[config.mk]
export PLATFORM = ihp-sg13g2
export DESIGN_NAME = decode_stage_flat
export DESIGN_NICKNAME = d
export VERILOG_FILES = /design/src/rtl/decode_stage_if.sv /design/src/rtl/decode_stage.sv /design/src/flat_wrapper.sv
export SDC_FILE = /design/constraint.sdc
export NUM_CORES = 1
export LEC_CHECK = 0
export ABC_AREA = 1
export BUFFER_PORTS_ARGS = -buffer_cell sg13g2_buf_2
export CORE_MARGIN = 20
export CORE_UTILIZATION = 25
export DETAILED_ROUTE_END_ITERATION = 10
export GPL_ROUTABILITY_DRIVEN = 0
export SYNTH_ARGS = -nofsm -noshare
export SYNTH_HDL_FRONTEND = slang
export SYNTH_SLANG_ARGS = --single-unit
export TNS_END_PERCENT = 20
[constraint.sdc]
create_clock -name clk -period 1.3 [get_ports clk]
set_clock_uncertainty 0.2 [all_clocks]
set_input_delay 0.26 -clock clk [delete_from_list [all_inputs] [get_ports clk]]
set_output_delay 0.26 -clock clk [all_outputs]
set_load 0.005 [all_outputs]
[src/rtl/decode_stage_if.sv]
// Handshake bundle for the decode stage.
// Upstream side: in_valid/in_ready with inst and pc_in.
// Downstream side: out_valid/out_ready with the decoded fields.
// A transfer happens on a rising clock edge where valid and ready are both high.
// A producer holds valid and its payload stable until that edge.
// Ready may be high with nothing offered.
// master: the environment around the stage (fetch plus the consumer).
// slave: the decode stage itself.
interface decode_stage_if #(
    parameter int XLEN           = 8,
    parameter int REG_ADDR_WIDTH = 4,
    parameter int PC_WIDTH       = 8,
    parameter int INST_WIDTH     = 32
) ();
    logic                      flush;
    logic                      in_valid;
    logic                      in_ready;
    logic [INST_WIDTH-1:0]     inst;
    logic [PC_WIDTH-1:0]       pc_in;
    logic                      out_valid;
    logic                      out_ready;
    logic [6:0]                op;
    logic [REG_ADDR_WIDTH-1:0] rd;
    logic [REG_ADDR_WIDTH-1:0] rs1;
    logic [REG_ADDR_WIDTH-1:0] rs2;
    logic [2:0]                funct3;
    logic [6:0]                funct7;
    logic [XLEN-1:0]           imm;
    logic [2:0]                imm_fmt;
    logic                      illegal;
    logic [PC_WIDTH-1:0]       pc_out;
    logic [1:0]                state_dbg;

    modport master (
        output flush, in_valid, inst, pc_in, out_ready,
        input  in_ready, out_valid, op, rd, rs1, rs2, funct3, funct7,
               imm, imm_fmt, illegal, pc_out, state_dbg
    );

    modport slave (
        input  flush, in_valid, inst, pc_in, out_ready,
        output in_ready, out_valid, op, rd, rs1, rs2, funct3, funct7,
               imm, imm_fmt, illegal, pc_out, state_dbg
    );
endinterface

[src/rtl/decode_stage.sv]
// RV32-style decode stage with a 2-entry skid buffer.
// Decode is combinational on inst and is captured at accept time.
// Every output comes from the main register or from the state flop.
// Buffer occupancy is EMPTY / ONE / TWO.
// in_ready depends only on occupancy, so there is no combinational path from out_ready.
// flush and reset both empty the stage.
// Reset additionally zeroes the held bundles.
module decode_stage #(
    parameter int XLEN           = 8,
    parameter int REG_ADDR_WIDTH = 4,
    parameter int PC_WIDTH       = 8,
    parameter int INST_WIDTH     = 32
) (
    input  logic           clk,
    input  logic           rst_n,
    decode_stage_if.slave  bus
);

    if (INST_WIDTH != 32) begin : g_bad_inst_width
        $error("decode_stage: INST_WIDTH must be 32");
    end

    localparam logic [6:0] OPC_LUI    = 7'b0110111;
    localparam logic [6:0] OPC_AUIPC  = 7'b0010111;
    localparam logic [6:0] OPC_JAL    = 7'b1101111;
    localparam logic [6:0] OPC_JALR   = 7'b1100111;
    localparam logic [6:0] OPC_LOAD   = 7'b0000011;
    localparam logic [6:0] OPC_OP_IMM = 7'b0010011;
    localparam logic [6:0] OPC_STORE  = 7'b0100011;
    localparam logic [6:0] OPC_BRANCH = 7'b1100011;
    localparam logic [6:0] OPC_OP     = 7'b0110011;

    localparam logic [2:0] FMT_NONE = 3'd0;
    localparam logic [2:0] FMT_I    = 3'd1;
    localparam logic [2:0] FMT_S    = 3'd2;
    localparam logic [2:0] FMT_B    = 3'd3;
    localparam logic [2:0] FMT_U    = 3'd4;
    localparam logic [2:0] FMT_J    = 3'd5;
    localparam logic [2:0] FMT_R    = 3'd6;

    typedef enum logic [1:0] {
        ST_EMPTY = 2'd0,
        ST_ONE   = 2'd1,
        ST_TWO   = 2'd2
    } state_e;

    typedef struct packed {
        logic [6:0]                op;
        logic [REG_ADDR_WIDTH-1:0] rd;
        logic [REG_ADDR_WIDTH-1:0] rs1;
        logic [REG_ADDR_WIDTH-1:0] rs2;
        logic [2:0]                funct3;
        logic [6:0]                funct7;
        logic [XLEN-1:0]           imm;
        logic [2:0]                imm_fmt;
        logic                      illegal;
        logic [PC_WIDTH-1:0]       pc;
    } bundle_t;

    logic [31:0]     inst_w;
    logic [31:0]     imm32;
    logic [XLEN-1:0] imm_x;
    logic [2:0]      fmt;
    logic            op_known;
    logic            use_rd;
    logic            use_rs1;
    logic            use_rs2;
    logic            rd_hi;
    logic            rs1_hi;
    logic            rs2_hi;
    logic            bad_field;
    bundle_t         dec;

    state_e  state_q, state_d;
    bundle_t main_q, main_d;
    bundle_t skid_q, skid_d;
    logic    accept;
    logic    in_ready_w;
    logic    out_valid_w;

    assign inst_w = bus.inst[31:0];

    // Select the format and build the sign-extended 32-bit immediate.
    // Also record which register fields this format actually reads or writes.
    always_comb begin
        imm32    = 32'd0;
        fmt      = FMT_NONE;
        op_known = 1'b1;
        use_rd   = 1'b0;
        use_rs1  = 1'b0;
        use_rs2  = 1'b0;
        case (inst_w[6:0])
            OPC_LUI, OPC_AUIPC: begin
                fmt    = FMT_U;
                imm32  = {inst_w[31:12], 12'd0};
                use_rd = 1'b1;
            end
            OPC_JAL: begin
                fmt    = FMT_J;
                imm32  = {{11{inst_w[31]}}, inst_w[31], inst_w[19:12],
                          inst_w[20], inst_w[30:21], 1'b0};
                use_rd = 1'b1;
            end
            OPC_JALR, OPC_LOAD, OPC_OP_IMM: begin
                fmt     = FMT_I;
                imm32   = {{20{inst_w[31]}}, inst_w[31:20]};
                use_rd  = 1'b1;
                use_rs1 = 1'b1;
            end
            OPC_STORE: begin
                fmt     = FMT_S;
                imm32   = {{20{inst_w[31]}}, inst_w[31:25], inst_w[11:7]};
                use_rs1 = 1'b1;
                use_rs2 = 1'b1;
            end
            OPC_BRANCH: begin
                fmt     = FMT_B;
                imm32   = {{19{inst_w[31]}}, inst_w[31], inst_w[7],
                           inst_w[30:25], inst_w[11:8], 1'b0};
                use_rs1 = 1'b1;
                use_rs2 = 1'b1;
            end
            OPC_OP: begin
                fmt     = FMT_R;
                use_rd  = 1'b1;
                use_rs1 = 1'b1;
                use_rs2 = 1'b1;
            end
            default: begin
                op_known = 1'b0;
            end
        endcase
    end

    // Resize the RV32 immediate to XLEN: truncate when narrower, sign-extend when wider.
    if (XLEN < 32) begin : g_imm_narrow
        logic unused_imm_hi;
        assign imm_x         = imm32[XLEN-1:0];
        assign unused_imm_hi = ^imm32[31:XLEN];
    end else if (XLEN == 32) begin : g_imm_exact
        assign imm_x = imm32;
    end else begin : g_imm_wide
        assign imm_x = {{(XLEN-32){imm32[31]}}, imm32};
    end

    // A used register field must fit in REG_ADDR_WIDTH bits to be addressable.
    assign rd_hi     = (inst_w[11:7]  >> REG_ADDR_WIDTH) != 5'd0;
    assign rs1_hi    = (inst_w[19:15] >> REG_ADDR_WIDTH) != 5'd0;
    assign rs2_hi    = (inst_w[24:20] >> REG_ADDR_WIDTH) != 5'd0;
    assign bad_field = (use_rd && rd_hi) || (use_rs1 && rs1_hi) || (use_rs2 && rs2_hi);

    // Assemble the decoded bundle for the instruction on the input.
    // Illegal instructions keep every field populated so the consumer can trap on them.
    always_comb begin
        dec         = '0;
        dec.op      = inst_w[6:0];
        dec.rd      = REG_ADDR_WIDTH'(inst_w[11:7]);
        dec.rs1     = REG_ADDR_WIDTH'(inst_w[19:15]);
        dec.rs2     = REG_ADDR_WIDTH'(inst_w[24:20]);
        dec.funct3  = inst_w[14:12];
        dec.funct7  = inst_w[31:25];
        dec.imm     = imm_x;
        dec.imm_fmt = fmt;
        dec.illegal = !op_known || (inst_w[1:0] != 2'b11) || bad_field;
        dec.pc      = bus.pc_in;
    end

    assign in_ready_w  = (state_q != ST_TWO);
    assign out_valid_w = (state_q != ST_EMPTY);
    assign accept      = bus.in_valid && in_ready_w;

    // Occupancy transitions.
    // Flush empties the stage and drops any same-cycle input.
    // Otherwise new data lands in main, or in skid when main is stalled.
    always_comb begin
        state_d = state_q;
        main_d  = main_q;
        skid_d  = skid_q;
        if (bus.flush) begin
            state_d = ST_EMPTY;
        end else begin
            case (state_q)
                ST_EMPTY: begin
                    if (accept) begin
                        state_d = ST_ONE;
                        main_d  = dec;
                    end
                end
                ST_ONE: begin
                    if (accept && bus.out_ready) begin
                        main_d = dec;
                    end else if (accept) begin
                        state_d = ST_TWO;
                        skid_d  = dec;
                    end else if (bus.out_ready) begin
                        state_d = ST_EMPTY;
                    end
                end
                ST_TWO: begin
                    if (bus.out_ready) begin
                        state_d = ST_ONE;
                        main_d  = skid_q;
                    end
                end
                default: begin
                    state_d = ST_EMPTY;
                end
            endcase
        end
    end

    // State and buffer registers.
    // Reset zeroes both bundles so the outputs read zero afterwards.
    always_ff @(posedge clk) begin
        if (!rst_n) begin
            state_q <= ST_EMPTY;
            main_q  <= '0;
            skid_q  <= '0;
        end else begin
            state_q <= state_d;
            main_q  <= main_d;
            skid_q  <= skid_d;
        end
    end

    assign bus.in_ready  = in_ready_w;
    assign bus.out_valid = out_valid_w;
    assign bus.op        = main_q.op;
    assign bus.rd        = main_q.rd;
    assign bus.rs1       = main_q.rs1;
    assign bus.rs2       = main_q.rs2;
    assign bus.funct3    = main_q.funct3;
    assign bus.funct7    = main_q.funct7;
    assign bus.imm       = main_q.imm;
    assign bus.imm_fmt   = main_q.imm_fmt;
    assign bus.illegal   = main_q.illegal;
    assign bus.pc_out    = main_q.pc;
    assign bus.state_dbg = state_q;

endmodule

[src/flat_wrapper.sv]
// flat-port wrapper written by rule: the top's interface ports become plain ports
module decode_stage_flat 
#(
    parameter int XLEN           = 8,
    parameter int REG_ADDR_WIDTH = 4,
    parameter int PC_WIDTH       = 8,
    parameter int INST_WIDTH     = 32
)
  (clk, rst_n, bus_flush, bus_in_valid, bus_inst, bus_pc_in, bus_out_ready, bus_in_ready, bus_out_valid, bus_op, bus_rd, bus_rs1, bus_rs2, bus_funct3, bus_funct7, bus_imm, bus_imm_fmt, bus_illegal, bus_pc_out, bus_state_dbg);
  decode_stage_if #(.XLEN(XLEN), .REG_ADDR_WIDTH(REG_ADDR_WIDTH), .PC_WIDTH(PC_WIDTH), .INST_WIDTH(INST_WIDTH)) bus_i ();
  input  logic clk;
  input  logic rst_n;
  input wire logic [$bits(bus_i.flush)-1:0] bus_flush;
  input wire logic [$bits(bus_i.in_valid)-1:0] bus_in_valid;
  input wire logic [$bits(bus_i.inst)-1:0] bus_inst;
  input wire logic [$bits(bus_i.pc_in)-1:0] bus_pc_in;
  input wire logic [$bits(bus_i.out_ready)-1:0] bus_out_ready;
  output wire logic [$bits(bus_i.in_ready)-1:0] bus_in_ready;
  output wire logic [$bits(bus_i.out_valid)-1:0] bus_out_valid;
  output wire logic [$bits(bus_i.op)-1:0] bus_op;
  output wire logic [$bits(bus_i.rd)-1:0] bus_rd;
  output wire logic [$bits(bus_i.rs1)-1:0] bus_rs1;
  output wire logic [$bits(bus_i.rs2)-1:0] bus_rs2;
  output wire logic [$bits(bus_i.funct3)-1:0] bus_funct3;
  output wire logic [$bits(bus_i.funct7)-1:0] bus_funct7;
  output wire logic [$bits(bus_i.imm)-1:0] bus_imm;
  output wire logic [$bits(bus_i.imm_fmt)-1:0] bus_imm_fmt;
  output wire logic [$bits(bus_i.illegal)-1:0] bus_illegal;
  output wire logic [$bits(bus_i.pc_out)-1:0] bus_pc_out;
  output wire logic [$bits(bus_i.state_dbg)-1:0] bus_state_dbg;
  assign bus_i.flush = bus_flush;
  assign bus_i.in_valid = bus_in_valid;
  assign bus_i.inst = bus_inst;
  assign bus_i.pc_in = bus_pc_in;
  assign bus_i.out_ready = bus_out_ready;
  assign bus_in_ready = bus_i.in_ready;
  assign bus_out_valid = bus_i.out_valid;
  assign bus_op = bus_i.op;
  assign bus_rd = bus_i.rd;
  assign bus_rs1 = bus_i.rs1;
  assign bus_rs2 = bus_i.rs2;
  assign bus_funct3 = bus_i.funct3;
  assign bus_funct7 = bus_i.funct7;
  assign bus_imm = bus_i.imm;
  assign bus_imm_fmt = bus_i.imm_fmt;
  assign bus_illegal = bus_i.illegal;
  assign bus_pc_out = bus_i.pc_out;
  assign bus_state_dbg = bus_i.state_dbg;
  decode_stage #(.XLEN(XLEN), .REG_ADDR_WIDTH(REG_ADDR_WIDTH), .PC_WIDTH(PC_WIDTH), .INST_WIDTH(INST_WIDTH)) u_core (.clk(clk), .rst_n(rst_n), .bus(bus_i));
endmodule
======== Yosys cells after proc, flatten, opt, wreduce, memory -nomap -nowiden ========
Index checks and enable logic that the tools add are counted.
W data, S select, Z words.
cells by class
  eq/ne operators ......................... 18
  muxes and demuxes ....................... 16
  bitwise operators ....................... 3
  reductions and logical operators ........ 23
operator list
  operator              number
  $mux W49              3
  $pmux W49 S3          1
  $pmux W8 S5           1
  $eq A7 B6 Y1 const B  3
  $eq A7 B7 Y1 const B  3
  $pmux W3 S6           1
  $eq A7 B5 Y1 const B  2
  $mux W2               5
  $reduce_or A9 Y1      1
  $ne A2 B2 Y1 const B  4
  $reduce_and A4 Y1     2
  $eq A7 B2 Y1 const B  1
  $reduce_or A7 Y1      1
  $pmux W2 S3           1
  $reduce_or A3 Y1      2
  $reduce_or A6 Y1      1
  $logic_and A1 B1 Y1   5
  $reduce_and A5 Y1     1
  $logic_or A1 B1 Y1    4
  $mux W1               4
  $ne A2 B1 Y1 const B  2
  $reduce_or A2 Y1      2
  $ne A3 B2 Y1 const B  1
  $not A1 Y1            3
  6 further kinds       6
storage, ports and cells
  bits in registers ....................... 100
  bits of input ports ..................... 45

======== Depth between registers and ports, before layout ========
Gate-level depths: netlist of run 1.
  depth after elaboration ................. 9
  depth in mapped cells ................... 11
  gate-level depth less buffers ........... 11

======== Worst setup path before layout of run 1 ========
OpenSTA, ideal clock, no wires.
  kind .................................... reg-to-reg
  start ................................... register u_core.state_q[1], in the netlist u_core.bus.state_dbg[1]
  end ..................................... register u_core.main_q, in the netlist u_core.bus.pc_out[2]
  data arrival time ....................... 0.868 ns
  required time ........................... 0.977 ns
  path slack .............................. 0.109 ns
  cell stages (with the launch flop) ...... 12
  path buffers ............................ 3
  cell sequence ........................... dfrbpq_1 inv_4 nor2_2 buf_8 inv_4 nand2_2 nand2_2 inv_8 buf_16 buf_16 o21ai_1 a21oi_1
between the ends
  word-level cells in the longest chain between the ends .. 5
RTL lines
  what                                line                 source
  start, declared                     decode_stage.sv:74   state_e state_q, state_d;
  start signal, assigned              decode_stage.sv:220  state_q <= state_d;
  $ne A2 B2 Y1                        decode_stage.sv:168  assign in_ready_w = (state_q != ST_TWO);
  $logic_and A1 B1 Y1                 decode_stage.sv:170  assign accept = bus.in_valid && in_ready_w;
  $logic_and A1 B1 Y1                 decode_stage.sv:190  if (accept && bus.out_ready) begin
  $ne A2 B1 Y1 (no source line)       --
  $reduce_and A5 Y1 (no source line)  --
  end signal, assigned                decode_stage.sv:221  main_q <= main_d;
  end, declared                       decode_stage.sv:75   bundle_t main_q, main_d;
Parallel ways exist; a longest one is shown, timed or not.
A chain may end at the register's enable or synchronous reset.

======== Final worst setup path of run 1 ========
  start ................................... register u_core.state_q[1], in the netlist u_core.bus.state_dbg[1]
  end ..................................... output bus_in_ready
between the ends
  word-level cells in the longest chain between the ends .. 1
RTL lines
  what           line                 source
  $ne A2 B2 Y1   decode_stage.sv:168
  end, declared  flat_wrapper.sv:18   output wire logic [$bits(bus_i.in_ready)-1:0] bus_in_ready;
No other way between the ends.

==> out/results.tsv, run 1 <==
stage	metric	value	unit
status	status	finished, violations left	
status	failing checks	max-fanout violations, negative setup slack	
route	Metal3 wire len	9.14	mm
route	via count	4557	
global_route	Global Route Usage Sum	5.34	%
timing	fin crit period	1.33	ns
final_layout	Final Net Count	920	
timing	relative slew slack	92.5	%
yosys	cell count after synthesis	555	
yosys	mux contribution to synthesized area	0	%
power	Pwr Density	606	nW/um^2
worst_setup_path	critical path arrival	0.87	ns
power	Leak	1460	nW
route	WL Metal4	337	um
power	Worst VDD drop	7.60	mV
global_route	largest net degree at the start of global routing	17	
global_route	first-pass GRT wire length	31.3	mm
global_route	number of global-route vias before repair	4643	
power	P_sw	0.00133	W
floorplanning	DIE HEIGHT	229	um
timing	Slew @ Worst Pin	0.188	ns
final_layout	share of cells above drive strength 1	23.2	%
power	cell-internal power	0.00652	W
cts	H-tree lvl count	4	
floorplanning	core area	34900	um^2
yosys	post-synth cell types	24	
cts	CTS Sinks	100	
placed_design	IO buf count	97	
route	max layer used	Metal4	
route	via/cell ratio	5.15	
worst_setup_path	worst setup path class	flop to output pin	
yosys	XOR/XNOR Fraction of Synth Area	0	%
route	Post-route DRC	0	
route	remaining antenna violation count	0	
worst_setup_path	CP Max Fanout	2	
yosys	Mean Syn Cell Area	16.1	um^2
final_layout	area delta synth->final	45.0	%
power	switching fraction of total power	17.0	%
yosys	Seq/Total Area, Yosys	54.7	%
power	Final Total Pwr	0.00786	W
timing	Fin. Hold Viols	0	
route	TritonRoute pass-1 iters	4	
timing	crit share post-route	102	%
timing	RSZ-0062 raised after global routing	true	
floorplanning	number of well taps	0	
yosys	Yosys Warn Count	1	
timing	setup_tns	-0.0289	ns
route	routed wire length	20.8	mm
timing	max-slew violations	0	
flow_run	number of max-cap violations	0	
yosys	ys flop type	dfrbpq_1	
final_layout	ANT cells	0	
timing	Max Freq	0.753	GHz
timing	hold_ws	0.0132	ns
floorplanning	Rows	49	
global_route	initial antenna violation count	0	
yosys	Synth Register Bits	100	
floorplanning	Die Area	52500	um^2
placed_design	HPWL after DPL	15.7	mm
floorplanning	I/O Pins	98	
route	Iteration-0 DRC Markers	242	
power	sequential share of power	55.5	%
worst_setup_path	Required @ worst endpoint	0.84	ns
cts	Worst-path clk slew	0.03	ns
min_path	Hold Crit Class	primary input to flop	
final_layout	area of the multi-input gates	3180	um^2
global_route	GRT overflow	0	
yosys	post-synthesis simple-gate area fraction	9.24	%
worst_setup_path	startpoint types	flop	
timing	setup violators final	2	
floorplanning	Die W	229	um
timing	worst setup margin	-0.0275	ns
floorplanning	Initial Util	25.6	%
route	DR WL/cell	23.5	um
route	Metal2 WL	11.3	mm
timing	pins over their fanout limit	1	
yosys	main combinational cell family by area after synthesis	compound AO/OA/AOI/OAI gates	
yosys	compound-gate portion of the synthesized area	25.9	%
cts	CTS tree	built	
worst_setup_path	Crit. End Element	output pin	
power	Clk pwr share	36.4	%
cts	CTS Root Cell	buf_8	
final_layout	Register Area	4900	um^2
cts	Inserted Clock Buffers	17	
final_layout	Fill cells	2226	
cts	Clk Latency, worst-skew pair	0.32	ns
cts	Max Root-Sink Buffers	2	
power	combinational fraction of design power	8.1	%
yosys	synthesized area	8950	um^2
==> sequential cells by signal, summed over array words and instances (netlist names) <==
name	flops
u_core.skid_q	49
u_core.bus.imm	8
u_core.bus.pc_out	8
u_core.bus.funct7	7
u_core.bus.op	7
u_core.bus.rd	4
u_core.bus.rs1	4
u_core.bus.rs2	4
u_core.bus.funct3	3
u_core.bus.imm_fmt	3
u_core.bus.state_dbg	2
u_core.bus.illegal	1
==> logic make-up after synthesis <==
group | after synthesis
other | 1
buffers and inverters | 96
DFF | 100
AOI/OAI and AO/OA | 254
and+or+nand+nor | 104
==> metal layers <==
| metal | up-vias | global-route usage, % |
|---|---|---|
| Metal1 | 2514 | - |
| Metal2 | 1980 | 13.4 |
| Metal3 | 63 | 8.51 |
| Metal4 | 0 | 0 |
| Metal5 | - | 0 |
==> final cells by class <==
class	instances	area share (%)
Timing Repair Buffer	244	23.2
Clock buffer	17	5.77
Clock inverter	12	0.503
Multi-Input combinational cell	358	24.5
Inverter	54	2.64
Tie cell	100	5.59
Sequential cell	100	37.8
==> worst max-delay path: stages, from the launching register on <==
cell,delay [ns]
dfrbpq_2,0.20
inv_4,0.03
nor2_2,0.07
inv_4,0.06
buf_16,0.08
buf_16,0.07
buf_16,0.07
==> cell usage after synthesis, types with 5 or more instances <==
| library cell | n | share of area (%) |
|---|---|---|
| inv_2 | 5 | 0.41 |
| dfrbpq_1 | 100 | 55 |
| o21ai_1 | 104 | 11 |
| nand2_1 | 26 | 2.1 |
| buf_2 | 9 | 0.91 |
| nand3_1 | 7 | 0.71 |
| buf_1 | 20 | 1.6 |
| nand2b_1 | 5 | 0.51 |
| nand2_2 | 7 | 0.85 |
| inv_4 | 5 | 0.61 |
| buf_8 | 9 | 2.4 |
| inv_1 | 43 | 2.6 |
| a21oi_1 | 148 | 15 |
| nor2_1 | 50 | 4.1 |
==> what timing repair did <==
item / CTS / global route
setup buffers: 7 / 7
hold endpoints to repair: 59 / 1
hold buffers: 32 / 1
pin swaps: 1 / 8
endpoints found under the setup margin: 6 / 48
gates resized for setup: 13 / 33
==> power groups by stage <==
| stage | combinational, W | clock, W | sequential, W |
|---|---|---|---|
| global placement | 0.000517 | 0 | 0.00440 |
| CTS | 0.000595 | 0.00292 | 0.00436 |
| finish | 0.000640 | 0.00286 | 0.00436 |
| detailed placement | 0.000526 | 0 | 0.00440 |
| global route | 0.000710 | 0.00309 | 0.00436 |
| floorplan | 0.000259 | 0 | 0.00439 |
==> cells in the final DEF (no fill, tap or decap) <==
cell,n
o21ai_1,104
dlygate4sd3_1,33
a21oi_1,141
inv_4,5
buf_1,57
nor2_2,4
inv_8,1
nand2_2,7
inv_1,55
nand3_1,7
inv_2,5
nand2_1,26
nor3_1,3
dfrbpq_1,98
dfrbpq_2,2
tiehi,100
and2_1,1
buf_4,10
buf_16,23
nand2b_1,5
buf_8,25
a21oi_2,9
nor2_1,49
nor2b_1,1
buf_2,113
nor2b_2,1
==> metrics by stage <==
stage / std cells / util [%] / setup slack [ns] / instance area [um^2]
4_1_cts: 877 / 36.2 / -0.0730 / 12700
2_1_floorplan: 654 / - / 0.109 / 9670
6_report: 885 / 37.1 / -0.0275 / 13000
3_3_place_gp: 809 / 31.9 / -0.0523 / 11200
3_5_place_dp: 809 / 31.9 / -0.0795 / 11200
5_1_grt: 885 / 37.1 / -0.121 / 13000
==> path summary, 6_finish.rpt <==
check                     startpoint  slack (ns)  cells after the start                      end
max          u_core.bus.state_dbg[1]       -0.03                      6             bus_in_ready
min                            rst_n        0.01                      3  u_core.bus.state_dbg[0]
max reg2reg  u_core.bus.state_dbg[1]           0                     12    u_core.bus.imm_fmt[0]
min reg2reg        u_core.skid_q[42]        0.09                      2        u_core.skid_q[42]
No activity file was read; power rests on OpenSTA's default activity.
==> run 2: changes to the inputs <==
--- a/config.mk
+++ b/config.mk
@@ -7,10 +7,13 @@
 export LEC_CHECK = 0
 export ABC_AREA = 1
 export BUFFER_PORTS_ARGS = -buffer_cell sg13g2_buf_2
+export CELL_PAD_IN_SITES_DETAIL_PLACEMENT = 0
+export CELL_PAD_IN_SITES_GLOBAL_PLACEMENT = 2
 export CORE_MARGIN = 20
 export CORE_UTILIZATION = 25
 export DETAILED_ROUTE_END_ITERATION = 10
 export GPL_ROUTABILITY_DRIVEN = 0
+export PLACE_DENSITY_LB_ADDON = 0.1
 export SYNTH_ARGS = -nofsm -noshare
 export SYNTH_HDL_FRONTEND = slang
 export SYNTH_SLANG_ARGS = --single-unit
==> constraint.sdc (replaced) <==
create_clock -name clk -period 1.4 [get_ports clk]
set_clock_uncertainty 0.2 [all_clocks]
set_input_delay 0.28 -clock clk [delete_from_list [all_inputs] [get_ports clk]]
set_output_delay 0.28 -clock clk [all_outputs]
set_load 0.005 [all_outputs]
==> run 2 against run 1 <==
Effect of this change:
- the run ends with max-fanout violations unresolved
- critical path type is now primary input to flop
- sequential power shrank 7.1%
- combinational power shrank 19%
- via count shrank 3.1%
- register-to-register slack gained 0.09 ns
- count of clock-buffer cells in the layout is the same
- worst setup slack gained 0.058 ns
- wire length grew 2.0%
- largest cell class unchanged
- utilization shrank 1.7 points
- first-iteration DRC count shrank 48%
- sequential share of layout area grew 1.8 points
- critical path depth grew 3
- power shrank 8.0%
==> out/results.tsv, run 2 (same netlist as run 1, synthesis figures left out) <==
stage	metric	value	unit	change
timing	max-slew violations	0		unchanged
floorplanning	Initial Util	25.6	%	unchanged
route	via count	4416		was 4557
timing	setup_tns	0	ns	was -0.0289 ns
floorplanning	Die Area	52500	um^2	unchanged
final_layout	Final Cell Area	12400	um^2	was 13000 um^2
placed_design	Placed Area	11000	um^2	was 11200 um^2
min_path	WHS Path Cells	3		unchanged
worst_setup_path	Worst path max stage delay	0.36	ns	was 0.20 ns
power	Leak	1470	nW	was 1460 nW
timing	fin crit period	1.37	ns	
final_layout	max FFs per register	49		unchanged
cts	Worst-path clk slew	0.03	ns	about the same
route	Metal2 WL	10.9	mm	was 11.3 mm
global_route	Global Route Usage Sum	5.51	%	was 5.34%
final_layout	area of the multi-input gates	3150	um^2	was 3180 um^2
floorplanning	I/O Pins	98		unchanged
power	Pwr Density	584	nW/um^2	was 606 nW/um^2
placed_design	IO buf count	97		unchanged
placed_design	pre-CTS WS	-0.00885	ns	was -0.0795 ns
final_layout	ANT cells	0		unchanged
route	Iteration-0 DRC Markers	125		was 242
floorplanning	Die W	229	um	unchanged
global_route	largest net degree at the start of global routing	17		unchanged
final_layout	Non-Filler Instances	868		was 885
min_path	Hold Crit Class	primary input to flop		unchanged
worst_setup_path	reg-to-reg startpoint	u_core.bus.state_dbg[1]		unchanged
power	cell-internal power	0.00599	W	was 0.00652 W
final_layout	commonest non-fill, non-tap cells in the layout	148 x a21oi_1, 117 x buf_2, 104 x o21ai_1		was 141 x a21oi_1, 113 x buf_2, 104 x o21ai_1
route	routed wire length	21.2	mm	was 20.8 mm
global_route	initial antenna violation count	0		unchanged
min_path	min-delay src	bus_inst[13]		was rst_n
timing	Max Freq	0.730	GHz	
power	Worst VDD drop	6.99	mV	was 7.60 mV
worst_setup_path	startpoint types	primary input		was flop
final_layout	share of cells above drive strength 1	21.4	%	was 23.2%
timing	RSZ-0062 raised after global routing	true		unchanged
global_route	first-pass GRT wire length	32.1	mm	was 31.3 mm
timing	pins over their fanout limit	1		unchanged
timing	setup violators final	0		was 2
route	via/cell ratio	5.09		was 5.15
floorplanning	Rows	49		unchanged
worst_setup_path	Crit. End Element	flop		was output pin
worst_setup_path	FF-to-FF setup slack	0.09	ns	was 0 ns
worst_setup_path	CP Max Fanout	8		was 2
cts	CTS Root Cell	buf_8		unchanged
final_layout	commonest non-fill, non-tap cell in the layout	a21oi_1		unchanged
final_layout	Biggest register	u_core.skid_q		unchanged
cts	CTS tree	built		unchanged
route	Metal3 wire len	10.2	mm	was 9.14 mm
timing	crit share post-route	97.8	%	
flow_run	number of max-cap violations	0		unchanged
final_layout	Fill cells	2317		was 2226
route	DR WL/cell	24.4	um	was 23.5 um
cts	CTS Sinks	100		unchanged
status	status	finished, violations left		unchanged
cts	H-tree lvl count	4		unchanged
power	Clk pwr share	36.8	%	was 36.4%
worst_setup_path	critical path startpoint	bus_flush		was u_core.bus.state_dbg[1]
timing	worst setup margin	0.0303	ns	was -0.0275 ns
global_route	number of global-route vias before repair	4812		was 4643
floorplanning	DIE HEIGHT	229	um	unchanged
cts	Max Root-Sink Buffers	2		unchanged
route	WL Metal4	95	um	was 337 um
worst_setup_path	r2r endpoint	u_core.bus.state_dbg[0]		was u_core.bus.imm_fmt[0]
timing	relative slew slack	92.2	%	was 92.5%
floorplanning	core area	34900	um^2	unchanged
timing	Slew @ Worst Pin	0.196	ns	was 0.188 ns
global_route	GRT overflow	0		unchanged
final_layout	Register Area	4900	um^2	unchanged
worst_setup_path	Required @ worst endpoint	1.37	ns	was 0.84 ns
route	remaining antenna violation count	0		unchanged
power	combinational fraction of design power	7.1	%	was 8.1%
worst_setup_path	CP bufs+invs	5		unchanged
power	sequential share of power	56.0	%	was 55.5%
cts	Clk Latency, worst-skew pair	0.30	ns	was 0.32 ns
route	max layer used	Metal4		unchanged
route	Post-route DRC	0		unchanged
worst_setup_path	critical-path cell list	dlygate4sd3_1, buf_2, nor3_1, nand2_1, buf_4, inv_4, buf_8, o21ai_1, a21oi_1		was inv_4, nor2_2, inv_4, buf_16, buf_16, buf_16
route	TritonRoute pass-1 iters	4		unchanged
final_layout	area delta synth->final	38.3	%	was 45.0%
worst_setup_path	critical path arrival	1.34	ns	was 0.87 ns
floorplanning	number of well taps	0		unchanged
status	failing checks	max-fanout violations		was max-fanout violations, negative setup slack
placed_design	Inst Count DP	805		was 809
worst_setup_path	FF-to-FF path depth	8		was 12
final_layout	Final Net Count	903		was 920
worst_setup_path	delay-heaviest family, CP	buffers and inverters		unchanged
worst_setup_path	worst setup path class	primary input to flop		was flop to output pin
timing	Fin. Hold Viols	0		unchanged
placed_design	HPWL after DPL	16.8	mm	was 15.7 mm
worst_setup_path	Worst path slowest cell	dlygate4sd3_1		was dfrbpq_2
power	P_sw	0.00123	W	was 0.00133 W
min_path	Worst Hold Endpoint	u_core.skid_q[28]		was u_core.bus.state_dbg[0]
cts	Inserted Clock Buffers	17		unchanged
power	switching fraction of total power	17.0	%	about the same
-- run 2: cell types whose count changed in the layout (fill, tap and decap cells not counted) --
cell | before | now
a21oi_1 | 141 | 148
a21oi_2 | 9 | 2
buf_1 | 57 | 55
buf_16 | 23 | 16
buf_2 | 113 | 117
buf_8 | 25 | 16
dlygate4sd3_1 | 33 | 30
-- run 2: how the worst max path moves through the flow --
stage,end,slack (ns),depth (start not counted)
final,u_core.skid_q[40],0.03,9
after global routing,u_core.skid_q[25],-0.01,9
after CTS,bus_in_ready,0.01,5
after detailed placement,u_core.bus.imm[7],-0.009,10
after global placement,u_core.bus.imm[2],-0.003,11
after floorplan,u_core.bus.pc_out[2],0.20,10
-- run 2: what timing repair did --
item	4_1_cts	5_1_grt
hold endpoints to repair	51	0
endpoints found under the setup margin	1	24
hold buffers	30	0
pin swaps	0	2
setup buffers	0	4
gates resized for setup	5	9
-- run 2: power by group through the flow --
stage | clock network [W] | logic, W | registers [W]
floorplan | 0 | 0.000240 | 0.00408
global placement | 0 | 0.000470 | 0.00409
detailed placement | 0 | 0.000469 | 0.00409
CTS | 0.00275 | 0.000524 | 0.00405
global route | 0.00287 | 0.000583 | 0.00406
finish | 0.00266 | 0.000516 | 0.00405
-- run 2: through the flow --
step / power [W] / util [%] / hold slack [ns]
floorplan: 0.00432 / - / 0.0688
global placement: 0.00456 / 31.5 / 0.0792
detailed placement: 0.00456 / 31.5 / 0.0831
CTS: 0.00732 / 35.3 / 0.00281
global route: 0.00751 / 35.4 / 0.0131
finish: 0.00723 / 35.4 / 0.0243
-- run 2: metal layers --
layer,up-vias,global-route usage [%]
Metal1,2478,-
Metal2,1924,12.3
Metal3,14,9.96
Metal4,0,0
Metal5,-,0
-- run 2: area by class of cell --
cell class / count / share of cell area (%)
flip-flops and latches: 100 / 39.6
multi-input cells: 358 / 25.4
repair buffers: 227 / 19.8
clock buffers: 17 / 6.05
tie cells: 100 / 5.86
inverters: 54 / 2.77
clock inverters: 12 / 0.528
-- run 2: worst reg2reg max path, stage by stage, from the launching register on --
cell and delay [ns]:
dfrbpq_2 0.20, inv_4 0.04, nor2_2 0.09, inv_4 0.05
buf_1 0.08, nand2_2 0.04, nand2b_1 0.06, a21oi_1 0.07
dlygate4sd3_1 0.37
